## config.mk

```make
export PLATFORM = ihp-sg13g2
export DESIGN_NAME = mem_port_arbiter
export DESIGN_NICKNAME = d
export VERILOG_FILES = /design/src/rtl/mem_port_arbiter.sv
export SDC_FILE = /design/constraint.sdc
export NUM_CORES = 1
export LEC_CHECK = 0
export BUFFER_PORTS_ARGS = -buffer_cell sg13g2_buf_2
export CELL_PAD_IN_SITES_DETAIL_PLACEMENT = 1
export CELL_PAD_IN_SITES_GLOBAL_PLACEMENT = 2
export CORE_AREA = 18 18 192 195
export DETAILED_ROUTE_END_ITERATION = 8
export DIE_AREA = 0 0 210 213
export GPL_ROUTABILITY_DRIVEN = 0
export PLACE_DENSITY = 0.92
export SETUP_SLACK_MARGIN = 0.2
export SKIP_LAST_GASP = 1
export SYNTH_ARGS = -nofsm -noshare
export SYNTH_HDL_FRONTEND = slang
export SYNTH_SLANG_ARGS = --single-unit
```

## constraint.sdc

```tcl
create_clock -name clk_i -period 1.6 [get_ports clk_i]
set_clock_uncertainty 0.15 [all_clocks]
set_input_delay 0.16 -clock clk_i [delete_from_list [all_inputs] [get_ports clk_i]]
set_output_delay 0.16 -clock clk_i [all_outputs]
set_load 0.01 [all_outputs]
```

## src/rtl/mem_port_arbiter.sv

```systemverilog
// Shares one single-port memory between the fetch path (read-only) and the
// stack path (read/write). Round-robin choice between the two requesters,
// one access in flight, fixed-latency read data returned on a registered
// valid strobe to whichever port owns the access. All outputs are registers.
module mem_port_arbiter #(
    parameter int AW      = 32,
    parameter int DW      = 32,
    parameter int MEM_LAT = 2    // legal 1..15
) (
    input  logic          clk_i,
    input  logic          rst_ni,
    // fetch port
    input  logic          if_req_i,
    input  logic [AW-1:0] if_addr_i,
    output logic          if_gnt_o,
    output logic          if_rvalid_o,
    output logic [DW-1:0] if_rdata_o,
    // stack port
    input  logic          st_req_i,
    input  logic          st_we_i,
    input  logic [AW-1:0] st_addr_i,
    input  logic [DW-1:0] st_wdata_i,
    output logic          st_gnt_o,
    output logic          st_rvalid_o,
    output logic [DW-1:0] st_rdata_o,
    // memory side
    output logic          mem_en_o,
    output logic          mem_we_o,
    output logic [AW-1:0] mem_addr_o,
    output logic [DW-1:0] mem_wdata_o,
    input  logic [DW-1:0] mem_rdata_i,
    output logic          busy_o
);

    localparam int CW = 4;

    typedef enum logic [1:0] {
        S_IDLE   = 2'd0,
        S_ACCESS = 2'd1,
        S_WAIT   = 2'd2,
        S_RESP   = 2'd3
    } state_t;

    state_t          state_q, state_d;
    logic            owner_st_q, owner_st_d;   // 1 = stack owns the access
    logic            last_st_q, last_st_d;     // 1 = stack was granted last
    logic [CW-1:0]   cnt_q, cnt_d;

    logic            if_gnt_q, if_gnt_d;
    logic            if_rvalid_q, if_rvalid_d;
    logic [DW-1:0]   if_rdata_q, if_rdata_d;
    logic            st_gnt_q, st_gnt_d;
    logic            st_rvalid_q, st_rvalid_d;
    logic [DW-1:0]   st_rdata_q, st_rdata_d;
    logic            mem_en_q, mem_en_d;
    logic            mem_we_q, mem_we_d;
    logic [AW-1:0]   mem_addr_q, mem_addr_d;
    logic [DW-1:0]   mem_wdata_q, mem_wdata_d;
    logic            busy_q, busy_d;

    logic            pick_st;
    logic [AW-1:0]   sel_addr;

    // Next-state and next-output logic; outputs are computed one cycle early
    // so that every port is driven straight from a flop.
    always_comb begin
        state_d     = state_q;
        owner_st_d  = owner_st_q;
        last_st_d   = last_st_q;
        cnt_d       = cnt_q;
        if_gnt_d    = 1'b0;
        st_gnt_d    = 1'b0;
        if_rvalid_d = 1'b0;
        st_rvalid_d = 1'b0;
        mem_en_d    = 1'b0;
        mem_we_d    = 1'b0;
        mem_addr_d  = mem_addr_q;
        mem_wdata_d = mem_wdata_q;
        if_rdata_d  = if_rdata_q;
        st_rdata_d  = st_rdata_q;

        // Stack wins when it is the only requester, or when both ask and
        // fetch was the last one served.
        pick_st  = st_req_i && (!if_req_i || !last_st_q);
        sel_addr = pick_st ? st_addr_i : if_addr_i;

        unique case (state_q)
            S_IDLE: begin
                if (if_req_i || st_req_i) begin
                    owner_st_d  = pick_st;
                    last_st_d   = pick_st;
                    if_gnt_d    = !pick_st;
                    st_gnt_d    = pick_st;
                    mem_en_d    = 1'b1;
                    mem_we_d    = pick_st && st_we_i;
                    // Low address bits are simply dropped; no misalignment flag.
                    mem_addr_d  = sel_addr & ~AW'(3);
                    mem_wdata_d = st_wdata_i;
                    state_d     = S_ACCESS;
                end
            end
            S_ACCESS: begin
                if (mem_we_q) begin
                    state_d = S_IDLE;
                end else begin
                    cnt_d   = CW'(MEM_LAT - 1);
                    state_d = S_WAIT;
                end
            end
            S_WAIT: begin
                if (cnt_q == '0) begin
                    // This edge ends cycle ACCESS+MEM_LAT, where the word is valid.
                    if (owner_st_q) begin
                        st_rvalid_d = 1'b1;
                        st_rdata_d  = mem_rdata_i;
                    end else begin
                        if_rvalid_d = 1'b1;
                        if_rdata_d  = mem_rdata_i;
                    end
                    state_d = S_RESP;
                end else begin
                    cnt_d = cnt_q - CW'(1);
                end
            end
            S_RESP: begin
                state_d = S_IDLE;
            end
            default: begin
                state_d = S_IDLE;
            end
        endcase

        busy_d = (state_d != S_IDLE);
    end

    // State and output registers; reset drops any in-flight read silently.
    always_ff @(posedge clk_i or negedge rst_ni) begin
        if (!rst_ni) begin
            state_q     <= S_IDLE;
            owner_st_q  <= 1'b0;
            last_st_q   <= 1'b1;
            cnt_q       <= '0;
            if_gnt_q    <= 1'b0;
            st_gnt_q    <= 1'b0;
            if_rvalid_q <= 1'b0;
            st_rvalid_q <= 1'b0;
            if_rdata_q  <= '0;
            st_rdata_q  <= '0;
            mem_en_q    <= 1'b0;
            mem_we_q    <= 1'b0;
            mem_addr_q  <= '0;
            mem_wdata_q <= '0;
            busy_q      <= 1'b0;
        end else begin
            state_q     <= state_d;
            owner_st_q  <= owner_st_d;
            last_st_q   <= last_st_d;
            cnt_q       <= cnt_d;
            if_gnt_q    <= if_gnt_d;
            st_gnt_q    <= st_gnt_d;
            if_rvalid_q <= if_rvalid_d;
            st_rvalid_q <= st_rvalid_d;
            if_rdata_q  <= if_rdata_d;
            st_rdata_q  <= st_rdata_d;
            mem_en_q    <= mem_en_d;
            mem_we_q    <= mem_we_d;
            mem_addr_q  <= mem_addr_d;
            mem_wdata_q <= mem_wdata_d;
            busy_q      <= busy_d;
        end
    end

    assign if_gnt_o    = if_gnt_q;
    assign if_rvalid_o = if_rvalid_q;
    assign if_rdata_o  = if_rdata_q;
    assign st_gnt_o    = st_gnt_q;
    assign st_rvalid_o = st_rvalid_q;
    assign st_rdata_o  = st_rdata_q;
    assign mem_en_o    = mem_en_q;
    assign mem_we_o    = mem_we_q;
    assign mem_addr_o  = mem_addr_q;
    assign mem_wdata_o = mem_wdata_q;
    assign busy_o      = busy_q;

endmodule

```

# Word level (Yosys, flattened, before mapping)

Index checks and enable logic that the tools add are counted.

Register bits: 141
Bits in latches: 0
RAM bits: 0
ROM bits: 0
Bits of input ports: 133
Output and inout bits: 135
Word-level logic and storage cells: 59
Memories: 0

$add $sub $neg: 1
Multipliers: 0
Divide/modulo/power cells: 0
Order comparisons: 0
Equality and inequality tests: 5
Shift-type cells: 0
Muxes and demuxes: 22
Bitwise gates (word level): 1
Reductions and logical operators: 15

Operators with widths:

| operator                                          | count |
|---|---|
| two-way mux 32 bit                                | 1 |
| two-way mux 1 bit                                 | 14 |
| AND reduction 3 bit                               | 3 |
| two-way mux 4 bit                                 | 2 |
| case mux 2 bit (4 select lines)                   | 1 |
| case mux 4 bit (2 select lines)                   | 1 |
| two-way mux 2 bit                                 | 3 |
| == test 2 bit (second input constant)             | 2 |
| zero test 4 bit                                   | 1 |
| inequality test 2 bit (second input constant)     | 2 |
| nonzero test 2 bit                                | 2 |
| subtractor 4 x 1 -> 4 bit (second input constant) | 1 |
| zero test 1 bit                                   | 3 |
| == test 2 x 1 -> 1 bit (second input constant)    | 1 |
| logical AND 1 bit                                 | 2 |
| zero test 2 bit                                   | 1 |
| logical OR 1 bit                                  | 2 |
| AND reduction 2 bit                               | 1 |
| inverter 1 bit                                    | 1 |

# Logic depth before layout (Yosys ltp)

Gate-level depths: netlist of the first run.

Depth after elaboration: 6
Gate-level depth with buffers: 6
Gate-level depth less buffers: 4

# Worst setup path before layout of the first run

Ideal clock, no wire load.

Path kind: register -> register
Start point: register state_q[1]
End point: register if_rdata_q[10] (netlist: if_rdata_o[10])
Library setup time: 0.118 ns
Data arrival time: 0.792 ns
Data required time: 1.332 ns
Setup slack: 0.540 ns
Stages on the path, launching flop included: 6
Buffers on the path: 2
Clock period less this slack: 1.060 ns
Path through: dfrbpq_1 -> nor2b_2 -> nand4_1 -> buf_4 -> buf_8 -> mux2_1

Longest elaborated chain between the ends: 2

RTL lines:

| element                              | line | text |
|---|---|---|
| from (decl)                          | 44   | `state_t state_q, state_d;` |
| from (signal assigned)               | 155  | `state_q <= state_d;` |
| == test 2 bit                        | 87   | `unique case (state_q)` |
| AND reduction 3 bit (no source line) | -    |  |
| to (signal assigned)                 | 163  | `if_rdata_q <= if_rdata_d;` |
| to (decl)                            | 51   | `logic [DW-1:0] if_rdata_q, if_rdata_d;` |

Every way passes these cells.
A chain may end at the register's enable or synchronous reset.

# Worst setup path after layout of the first run

Start point: register last_st_q
End point: register last_st_q

Longest elaborated chain between the ends: 3

RTL lines:

| element                | line | text |
|---|---|---|
| from (decl)            | 46   | `logic last_st_q, last_st_d;` |
| from (signal assigned) | 157  | `last_st_q <= last_st_d;` |
| zero test 1 bit        | 84   | `pick_st = st_req_i && (!if_req_i \|\| !last_st_q);` |
| logical OR 1 bit       | 84   |  |
| logical AND 1 bit      | 84   |  |

Every way passes these cells.

==> summary.txt, run 1 <==
Logic pwr share = 27.5%
core area = 30200 um^2
Root Driver = buf_8
initial core utilization = 35.6%
Worst-path clk slew = 0.03 ns
Mapped Cells = 445
max-fanout violation count = 1
total number of vias = 5748
global-route wire length before repair = 52.1 mm
Mapped Area = 10800 um^2
Total GRT Usage = 10.5%
drt pass-1 iters = 4
CTS max path bufs = 3
latest clock arrival within the worst-skew pair = 0.36 ns
Reg2Reg Depth = 4
cts bufs inserted = 49
Startpoint Class = flop
standby leakage power = 0.907 uW
PD cells = 983 nW/um^2
number of antenna violations at the first check in global routing = 0
Die H = 213 um
internal cell power = 12500 uW
Yosys top cell area share = 64.2%
largest net degree at the start of global routing = 17
Slew Limit Fails = 0
routed length on Metal2 = 20.3 mm
largest cells by area after synthesis = dfrbpq_1 64%, mux2_1 16%, nand4_1 6.1%, nand3_1 2.5%, o21ai_1 2.5%
Metal4 routed WL = 1.25 mm
peak supply drop = 0.00866 V
fmax = 754 MHz
DR iter-0 viols = 415
ys flop type = dfrbpq_1
ANT cells = 0
failing checks = max-fanout violations
Crit path required time = 1.70 ns
share of cells above drive strength 1 = 36.9%
Nets = 1062
CP Class = reg2reg
fin crit period = 1.33 ns
Clock power frac = 25.9%
design area = 17000 um^2
Layout area overhead = 58.2%
Worst slew margin = 90.7%
Worst Hold Class = in2async
Placed Cells = 747
Worst EP arrival = 1.42 ns
vias in the first global route = 6169
clk sinks = 141
DRC viols = 0
DP Area = 13300 um^2
GRT overflow = 0
post-synthesis sequential area ratio = 64.2%
status = complete, but fails checks
Synth Warn # = 1
Tcrit/Tclk final = 82.9%
Hold Vio Cnt, Final = 0
unrepaired setup endpoints after global routing = true
Switch Pwr = 4250 uW
number of synthesized register bits = 141
post-route ant nets = 0
Die Area = 44700 um^2
cell taking the most area after synthesis = dfrbpq_1
TAP cells = 0
setup-violating endpoint count in the final report = 0
Max-Cap Viols = 0
DIE WIDTH = 210 um
Metal3 Wirelength = 14.1 mm
via/cell ratio = 6.11
CTS tree = done
routed wire length = 35.8 mm
Netlist cell types = 27
fin cells = 940
I/O pins = 268
proportion of power drawn by flip-flops and latches = 46.6%
Register Area = 6910 um^2
Sw Ratio = 25.4%
CP Max Fanout = 8
Reg2Reg Setup Slack = 0.27 ns
area of the multi-input gates = 3310 um^2
dpl hpwl = 22.9 mm
Sum Neg Setup Slack = 0 ns
CTS H-tree depth = 5
Buffers on Ports = 261
layout filler cell count = 1827
Crit. End Element = flop
row cnt = 46
drt wl/cell = 38.0 um
Slew @ Worst Pin = 0.233 ns
Syn Area/Cell = 24.2 um^2
==> power by group through the flow <==
stage	registers [uW]	logic, uW	clock network, uW
final	7800	4610	4340
after CTS	7750	4460	4320
after global routing	7920	4950	4550
after floorplan	7940	1980	0
after detailed placement	7780	4190	0
after global placement	7690	4050	0
==> synth_stat cells, types with 2 or more instances <==
| cell | n |
|---|---|
| buf_1 | 21 |
| and2_1 | 3 |
| nor2_2 | 2 |
| nor2_1 | 3 |
| nand3_1 | 30 |
| nor2b_1 | 2 |
| nand2b_1 | 3 |
| o21ai_1 | 30 |
| inv_1 | 10 |
| nand2_1 | 3 |
| a22oi_1 | 3 |
| a21o_1 | 5 |
| buf_8 | 9 |
| nor3_1 | 3 |
| mux2_1 | 96 |
| buf_4 | 3 |
| a221oi_1 | 3 |
| nand4_1 | 60 |
| dfrbpq_1 | 141 |
| buf_2 | 8 |
==> registers in the layout (all words and copies together), names as in the netlist, 2 cells and up <==
register     flops
st_rdata_o      32
mem_addr_o      30
if_rdata_o      32
cnt_q            4
state_q          2
mem_wdata_o     32
==> cell families (layout without fill, tap and decap cells) <==
kind of cell    Yosys count  in the layout  synth area share, %
flops                   141            141                 64.2
simple gates            114            114                 10.7
mux                      96             96                 16.2
buf+inv                  52            546                 5.07
compound gates           41             41                 3.83
other cells               1              2               0.0674
==> through the flow <==
step / util [%] / hold slack (ns) / worst slack, ns / total power, uW
6_report: 56.4 / 0.0158 / 0.274 / 16700
5_1_grt: 56.4 / 0.00613 / 0.181 / 17400
4_1_cts: 56.1 / 0.00255 / 0.209 / 16500
3_5_place_dp: 44.0 / 0.146 / 0.188 / 12000
3_3_place_gp: 44.0 / 0.140 / 0.263 / 11700
2_1_floorplan: - / 0.0965 / 0.540 / 9910
==> layer usage <==
metal / part of all wire, % / GRT usage (%)
Metal2: 57 / 28.2
Metal5: 0.18 / 0
Metal4: 3.5 / 0.791
Metal3: 40 / 14.8
==> placed cells by master (no fill, tap or decap), types with 2 or more instances in the layout <==
master,n
a22oi_1,3
buf_2,286
buf_1,54
o21ai_1,30
nor2b_1,2
nand2b_2,2
dlygate4sd3_1,128
tielo,2
nand2b_1,2
buf_8,34
nor2_1,3
a221oi_1,3
nand3_1,30
nor2_2,2
nand4_1,60
dfrbpq_1,141
buf_4,4
and2_1,3
a21o_1,5
mux2_1,96
buf_16,16
inv_1,23
nand2_1,3
nor3_1,3
==> what timing repair did <==
action | 4_1_cts | 5_1_grt
hold buffers | 128 | 0
setup endpoints to repair | 0 | 86
setup buffers | 0 | 3
endpoints found under the hold margin | 129 | 0
resized for setup | 0 | 20
==> area by class of cell <==
class                   count  area share, %
clock inverters            13          0.415
clock buffers              49           8.83
multi-input cells         251           19.4
repair buffers            473           30.3
tie cells                   2         0.0852
inverters                  11          0.384
flip-flops and latches    141           40.6
==> critical path, cell delays in order (launching register included) <==
cell           delay (ns)
dfrbpq_1             0.21
nand2_1              0.22
and3_1               0.15
dlygate4sd3_1        0.38
a21o_1               0.10
==> path summary, 6_finish.rpt <==
| check | from | endpoint |
|---|---|---|
| setup reg to reg | last_st_q$_DFFE_PN1P_ | last_st_q$_DFFE_PN1P_ |
| max in group asynchronous | rst_ni | st_rdata_o[17]$_DFFE_PN0P_ |
| setup / recovery | last_st_q$_DFFE_PN1P_ | last_st_q$_DFFE_PN1P_ |
| min in group clk_i | st_req_i | mem_addr_o[23]$_DFFE_PN0P_ |
| hold / removal | rst_ni | st_rdata_o[26]$_DFFE_PN0P_ |
| hold reg to reg | cnt_q[3]$_DFFE_PN0P_ | cnt_q[3]$_DFFE_PN0P_ |
No activity file was read; power rests on OpenSTA's default activity.
==> run 2: changes to the inputs <==
--- a/config.mk
+++ b/config.mk
@@ -8,11 +8,11 @@
 export BUFFER_PORTS_ARGS = -buffer_cell sg13g2_buf_2
 export CELL_PAD_IN_SITES_DETAIL_PLACEMENT = 1
 export CELL_PAD_IN_SITES_GLOBAL_PLACEMENT = 2
-export CORE_AREA = 18 18 192 195
+export CORE_AREA = 18 18 200 203
 export DETAILED_ROUTE_END_ITERATION = 8
-export DIE_AREA = 0 0 210 213
+export DIE_AREA = 0 0 218 221
 export GPL_ROUTABILITY_DRIVEN = 0
-export PLACE_DENSITY = 0.92
+export PLACE_DENSITY = 0.86
 export SETUP_SLACK_MARGIN = 0.2
 export SKIP_LAST_GASP = 1
 export SYNTH_ARGS = -nofsm -noshare
==> constraint.sdc (replaced) <==
create_clock -name clk_i -period 1.38 [get_ports clk_i]
set_clock_uncertainty 0.15 [all_clocks]
set_input_delay 0.138 -clock clk_i [delete_from_list [all_inputs] [get_ports clk_i]]
set_output_delay 0.138 -clock clk_i [all_outputs]
set_load 0.01 [all_outputs]
==> run 2 against run 1 <==
Against the previous run: the run ends with negative hold slack, max-fanout violations unresolved; die area grew 7.7%; hold slack lost 0.022 ns; wire length shrank 1.0%; via count grew 1.9%; critical path type unchanged.
==> summary.txt, run 2 (synthesis results as in run 1) <==
status = complete, but fails checks
failing checks = negative hold slack, max-fanout violations
peak supply drop = 0.0155 V
Worst EP arrival = 1.29 ns
Root Driver = buf_8
Max-Cap Viols = 0
CTS tree = done
Worst path max stage delay = 0.20 ns
Startpoint Class = flop
CTS H-tree depth = 5
Tcrit/Tclk final = 86.8%
layout filler cell count = 1999
routed length on Metal2 = 20.4 mm
clk sinks = 141
commonest non-fill, non-tap cell in the layout = buf_2
DRC viols = 0
GRT overflow = 0
unrepaired setup endpoints after global routing = true
Nets = 1079
standby leakage power = 1.06 uW
Worst Hold Class = in2async
Total GRT Usage = 9.50%
latest clock arrival within the worst-skew pair = 0.36 ns
Reg2Reg Setup Slack = 0.18 ns
CP Class = reg2reg
number of antenna violations at the first check in global routing = 0
core area = 32900 um^2
initial core utilization = 32.7%
critical path launch point = state_q[1]$_DFF_PN0_
Worst path top cell family by delay = simple AND/OR/NAND/NOR gates
Crit. End Element = flop
Hold Vio Cnt, Final = 1
drt pass-1 iters = 4
crit path buf inv count = 2
Layout area overhead = 62.9%
share of cells above drive strength 1 = 37.6%
row cnt = 48
Pwr Total = 19700 uW
Crit-path slowest cell = dfrbpq_2
dpl hpwl = 23.3 mm
most frequent cells in the layout = 275 x buf_2, 139 x dfrbpq_1, 130 x dlygate4sd3_1
DR iter-0 viols = 369
Sum Neg Setup Slack = 0 ns
Die H = 221 um
CTS max path bufs = 3
Die Area = 48200 um^2
largest net degree at the start of global routing = 17
post-route ant nets = 0
routed wire length = 35.4 mm
max-fanout violation count = 1
Metal3 Wirelength = 13.7 mm
Worst slew margin = 89.6%
Crit path required time = 1.48 ns
I/O pins = 268
drt wl/cell = 37.0 um
Buffers on Ports = 261
total number of vias = 5858
Metal4 routed WL = 1.35 mm
vias in the first global route = 6188
cts bufs inserted = 49
TAP cells = 0
hold slack = -0.00603 ns
final core occ = 53.3%
Slew @ Worst Pin = 0.260 ns
DIE WIDTH = 218 um
Worst-path clk slew = 0.03 ns
PD cells = 1120 nW/um^2
Slew Limit Fails = 0
fin crit period = 1.20 ns
FF-to-FF Start = state_q[1]$_DFF_PN0_
global-route wire length before repair = 51.1 mm
setup-violating endpoint count in the final report = 0
ANT cells = 0
via/cell ratio = 6.12
fmax = 835 MHz
Critical Path, Cell by Cell = nor2b_2, nand4_1, buf_4, buf_2, mux2_1
CP Max Fanout = 7
## run 2: changes by cell type in the layout (fill, tap and decap cells not counted), sizes merged
cell	previous run	this run
buf	394	409
dlygate4sd3	128	130
## run 2: path summary, 6_finish.rpt
kind                                         endpoint  cells past startpoint
max in group asynchronous  if_rdata_o[10]$_DFFE_PN0P_                      3
max reg2reg                if_rdata_o[20]$_DFFE_PN0P_                      5
min in group clk_i         mem_addr_o[31]$_DFFE_PN0P_                      4
min reg2reg                mem_addr_o[31]$_DFFE_PN0P_                      2
max                        if_rdata_o[20]$_DFFE_PN0P_                      5
min                        mem_wdata_o[8]$_DFFE_PN0P_                      2
## run 2: report_power, final
group | switching [uW] | total, uW | internal [uW]
combinational | 2620 | 5700 | 3080
clock | 1490 | 4950 | 3460
sequential | 776 | 9030 | 8260
total | 4890 | 19700 | 14800
## run 2: per-layer routing
metal   vias up  track usage (%)  share of wire, %
Metal3      171             13.1                39
Metal1     2770                -                 -
Metal5        -                0                 0
Metal4        0            0.428               3.8
Metal2     2917             26.2                58
## run 2: worst reg2reg max path: cells and delay by family, from the launching register on
kind                   cells  stage delay [ns]
and+or+nand+nor            2             0.30
buffers and inverters      2             0.29
DFF                        1             0.20
muxes                      1             0.15
## run 2: metrics by stage
stage | setup WS, ns | cell area [um^2] | cells | hold slack, ns
2_1_floorplan | 0.320 | 10800 | 446 | 0.0745
3_3_place_gp | 0.127 | 13400 | 755 | 0.140
3_5_place_dp | 0.0557 | 13400 | 755 | 0.151
4_1_cts | 0.195 | 17200 | 952 | -0.136
5_1_grt | 0.113 | 17500 | 957 | 0.0212
6_report | 0.183 | 17500 | 957 | -0.00603
## run 2: layout make-up
class / count / area (um^2) / share of cell area [%]
sequential: 141 / 6910 / 39.4
multi-input combinational: 251 / 3320 / 18.9
tie: 2 / 14.5 / 0.0828
clock inverter: 13 / 70.8 / 0.403
clock buffer: 49 / 1500 / 8.58
timing repair buffer: 490 / 5660 / 32.2
inverter: 11 / 65.3 / 0.372
## run 2: timing repair
action,in CTS,in global routing
hold endpoints to repair,128,2
pin swaps,2,10
resized for setup,17,32
setup buffers,7,3
setup endpoints to repair,103,98
hold buffers,128,2
==> run 3: changes to the inputs <==
--- a/config.mk
+++ b/config.mk
@@ -6,11 +6,9 @@
 export NUM_CORES = 1
 export LEC_CHECK = 0
 export BUFFER_PORTS_ARGS = -buffer_cell sg13g2_buf_2
-export CELL_PAD_IN_SITES_DETAIL_PLACEMENT = 1
-export CELL_PAD_IN_SITES_GLOBAL_PLACEMENT = 2
-export CORE_AREA = 18 18 200 203
+export CORE_AREA = 18 18 168 171
 export DETAILED_ROUTE_END_ITERATION = 8
-export DIE_AREA = 0 0 218 221
+export DIE_AREA = 0 0 186 189
 export GPL_ROUTABILITY_DRIVEN = 0
 export PLACE_DENSITY = 0.86
 export SETUP_SLACK_MARGIN = 0.2
==> run 3 against run 2 <==
Against the previous run: the flow finishes with violations (max-fanout violations); sequential share of layout area rose by 0.17 points; cell area fell by 0.34%; highest routed layer is now Metal5; cell count rose by 0.52%; clock-buffer cell count did not move; clock power rose by 1%; critical path depth rose by 1; sequential cell count did not move; global-route usage rose by 3.8 points; non-clock buffer count rose by 5; combinational power barely moved; via count rose by 9.0%.
==> summary.txt, run 3 (synthesis results as in run 1) <==
status = complete, but fails checks
failing checks = max-fanout violations
Critical Path, Cell by Cell = nor2_2, buf_2, buf_8, buf_2, nand4_1, nand3_1
DIE WIDTH = 186 um
Crit. End Element = flop
vias in the first global route = 6298
routed length on Metal2 = 19.5 mm
Sw Ratio = 25.7%
CP Class = reg2reg
core area = 22600 um^2
Switch Pwr = 5070 uW
Total GRT Usage = 13.3%
commonest non-fill, non-tap cell in the layout = buf_2
CTS max path bufs = 3
Crit path required time = 1.45 ns
unrepaired setup endpoints after global routing = true
standby leakage power = 0.542 uW
layout filler cell count = 720
global-route wire length before repair = 51.8 mm
total number of vias = 6387
drt pass-1 iters = 5
GRT overflow = 0
latest clock arrival within the worst-skew pair = 0.37 ns
area of the multi-input gates = 3330 um^2
internal cell power = 14700 uW
Worst slew margin = 90.0%
share of cells above drive strength 1 = 39.4%
number of antenna violations at the first check in global routing = 0
Worst path top cell family by delay = simple AND/OR/NAND/NOR gates
CTS tree = done
row cnt = 40
clk sinks = 141
Worst EP arrival = 1.26 ns
Metal3 Wirelength = 13.7 mm
crit path buf inv count = 3
Nets = 1084
CTS H-tree depth = 5
setup-violating endpoint count in the final report = 0
most used cell, CP = buf_2
Root Driver = buf_8
I/O pins = 268
Pwr Total = 19800 uW
Metal4 routed WL = 3.61 mm
Worst-path clk slew = 0.03 ns
Die H = 189 um
DR iter-0 viols = 778
TAP cells = 0
CP Max Fanout = 8
fmax = 841 MHz
DRC viols = 0
post-route ant nets = 0
Clock power frac = 25.3%
Sum Neg Setup Slack = 0 ns
Logic pwr share = 28.8%
Max-Cap Viols = 0
Startpoint Class = flop
Worst path max stage delay = 0.20 ns
Register Area = 6920 um^2
Buffers on Ports = 261
largest net degree at the start of global routing = 17
max-fanout violation count = 1
Crit-path slowest cell = dfrbpq_2
via/cell ratio = 6.64
Layout area overhead = 62.4%
ANT cells = 0
cts bufs inserted = 49
most frequent cells in the layout = 289 x buf_2, 136 x dfrbpq_1, 130 x dlygate4sd3_1
initial core utilization = 47.5%
dpl hpwl = 20.5 mm
PD cells = 1130 nW/um^2
drt wl/cell = 38.3 um
Tcrit/Tclk final = 86.2%
Worst Hold Class = in2reg
routed wire length = 36.8 mm
fin crit period = 1.19 ns
Hold Vio Cnt, Final = 0
Slew Limit Fails = 0
proportion of power drawn by flip-flops and latches = 45.9%
peak supply drop = 0.0143 V
Slew @ Worst Pin = 0.250 ns
Die Area = 35200 um^2
-- run 3: layout make-up --
type / count / share of cell area [%]
tie cells: 2 / 0.0830
clock buffers: 49 / 8.61
multi-input cells: 251 / 19.0
clock inverters: 13 / 0.405
repair buffers: 495 / 31.9
inverters: 11 / 0.384
flip-flops and latches: 141 / 39.6
-- run 3: per-stage QoR --
step           std cells  hold WS, ns  utilization, %  setup WS [ns]  instance area (um^2)
2_1_floorplan        446       0.0745               -          0.320                 10800
3_3_place_gp         753        0.140            59.1         0.0470                 13400
3_5_place_dp         754        0.153            59.2         0.0213                 13400
4_1_cts              954      0.00836            76.1          0.182                 17200
5_1_grt              962       0.0952            77.2          0.123                 17500
6_report             962       0.0808            77.2          0.191                 17500
-- run 3: final timing paths --
| path | slack [ns] | depth (start not counted) | start | end |
|---|---|---|---|---|
| worst max register to register | 0.19 | 6 | state_q[0]$_DFF_PN0_ | mem_addr_o[30]$_DFFE_PN0P_ |
| worst min register to register | 0.17 | 1 | if_rdata_o[2]$_DFFE_PN0P_ | if_rdata_o[2]$_DFFE_PN0P_ |
| max in group asynchronous | 0.28 | 6 | rst_ni | st_rdata_o[4]$_DFFE_PN0P_ |
| worst max-delay path | 0.19 | 6 | state_q[0]$_DFF_PN0_ | mem_addr_o[30]$_DFFE_PN0P_ |
| min in group asynchronous | 0.24 | 2 | rst_ni | if_rdata_o[23]$_DFFE_PN0P_ |
| worst min-delay path | 0.08 | 4 | if_req_i | mem_addr_o[27]$_DFFE_PN0P_ |
-- run 3: worst min-delay path: stages --
cell	delay (ns)
buf_2	0.09
nand2b_2	0.15
nand4_1	0.10
nand3_1	0.07
-- run 3: per-layer routing --
metal	global-route usage, %	vias to the layer above	part of all wire [%]
Metal1	-	2774	-
Metal2	35.4	3156	53
Metal4	2.24	18	9.8
Metal3	17.5	439	37
Metal5	0	-	0.17
-- run 3: timing repair --
action                                  CTS  global route
endpoints found under the setup margin   86           132
gates resized for setup                  16            49
pin swaps                                 2            17
hold buffers                            132             0
endpoints found under the hold margin   133             0
setup buffers                             6             8
-- run 3: power by group through the flow --
stage | clock [uW] | combinational (uW) | sequential (uW)
4_1_cts | 4950 | 5160 | 8990
3_5_place_dp | 0 | 4760 | 9010
5_1_grt | 5210 | 6020 | 9190
3_3_place_gp | 0 | 4630 | 8910
6_report | 5000 | 5690 | 9080
2_1_floorplan | 0 | 2290 | 9200
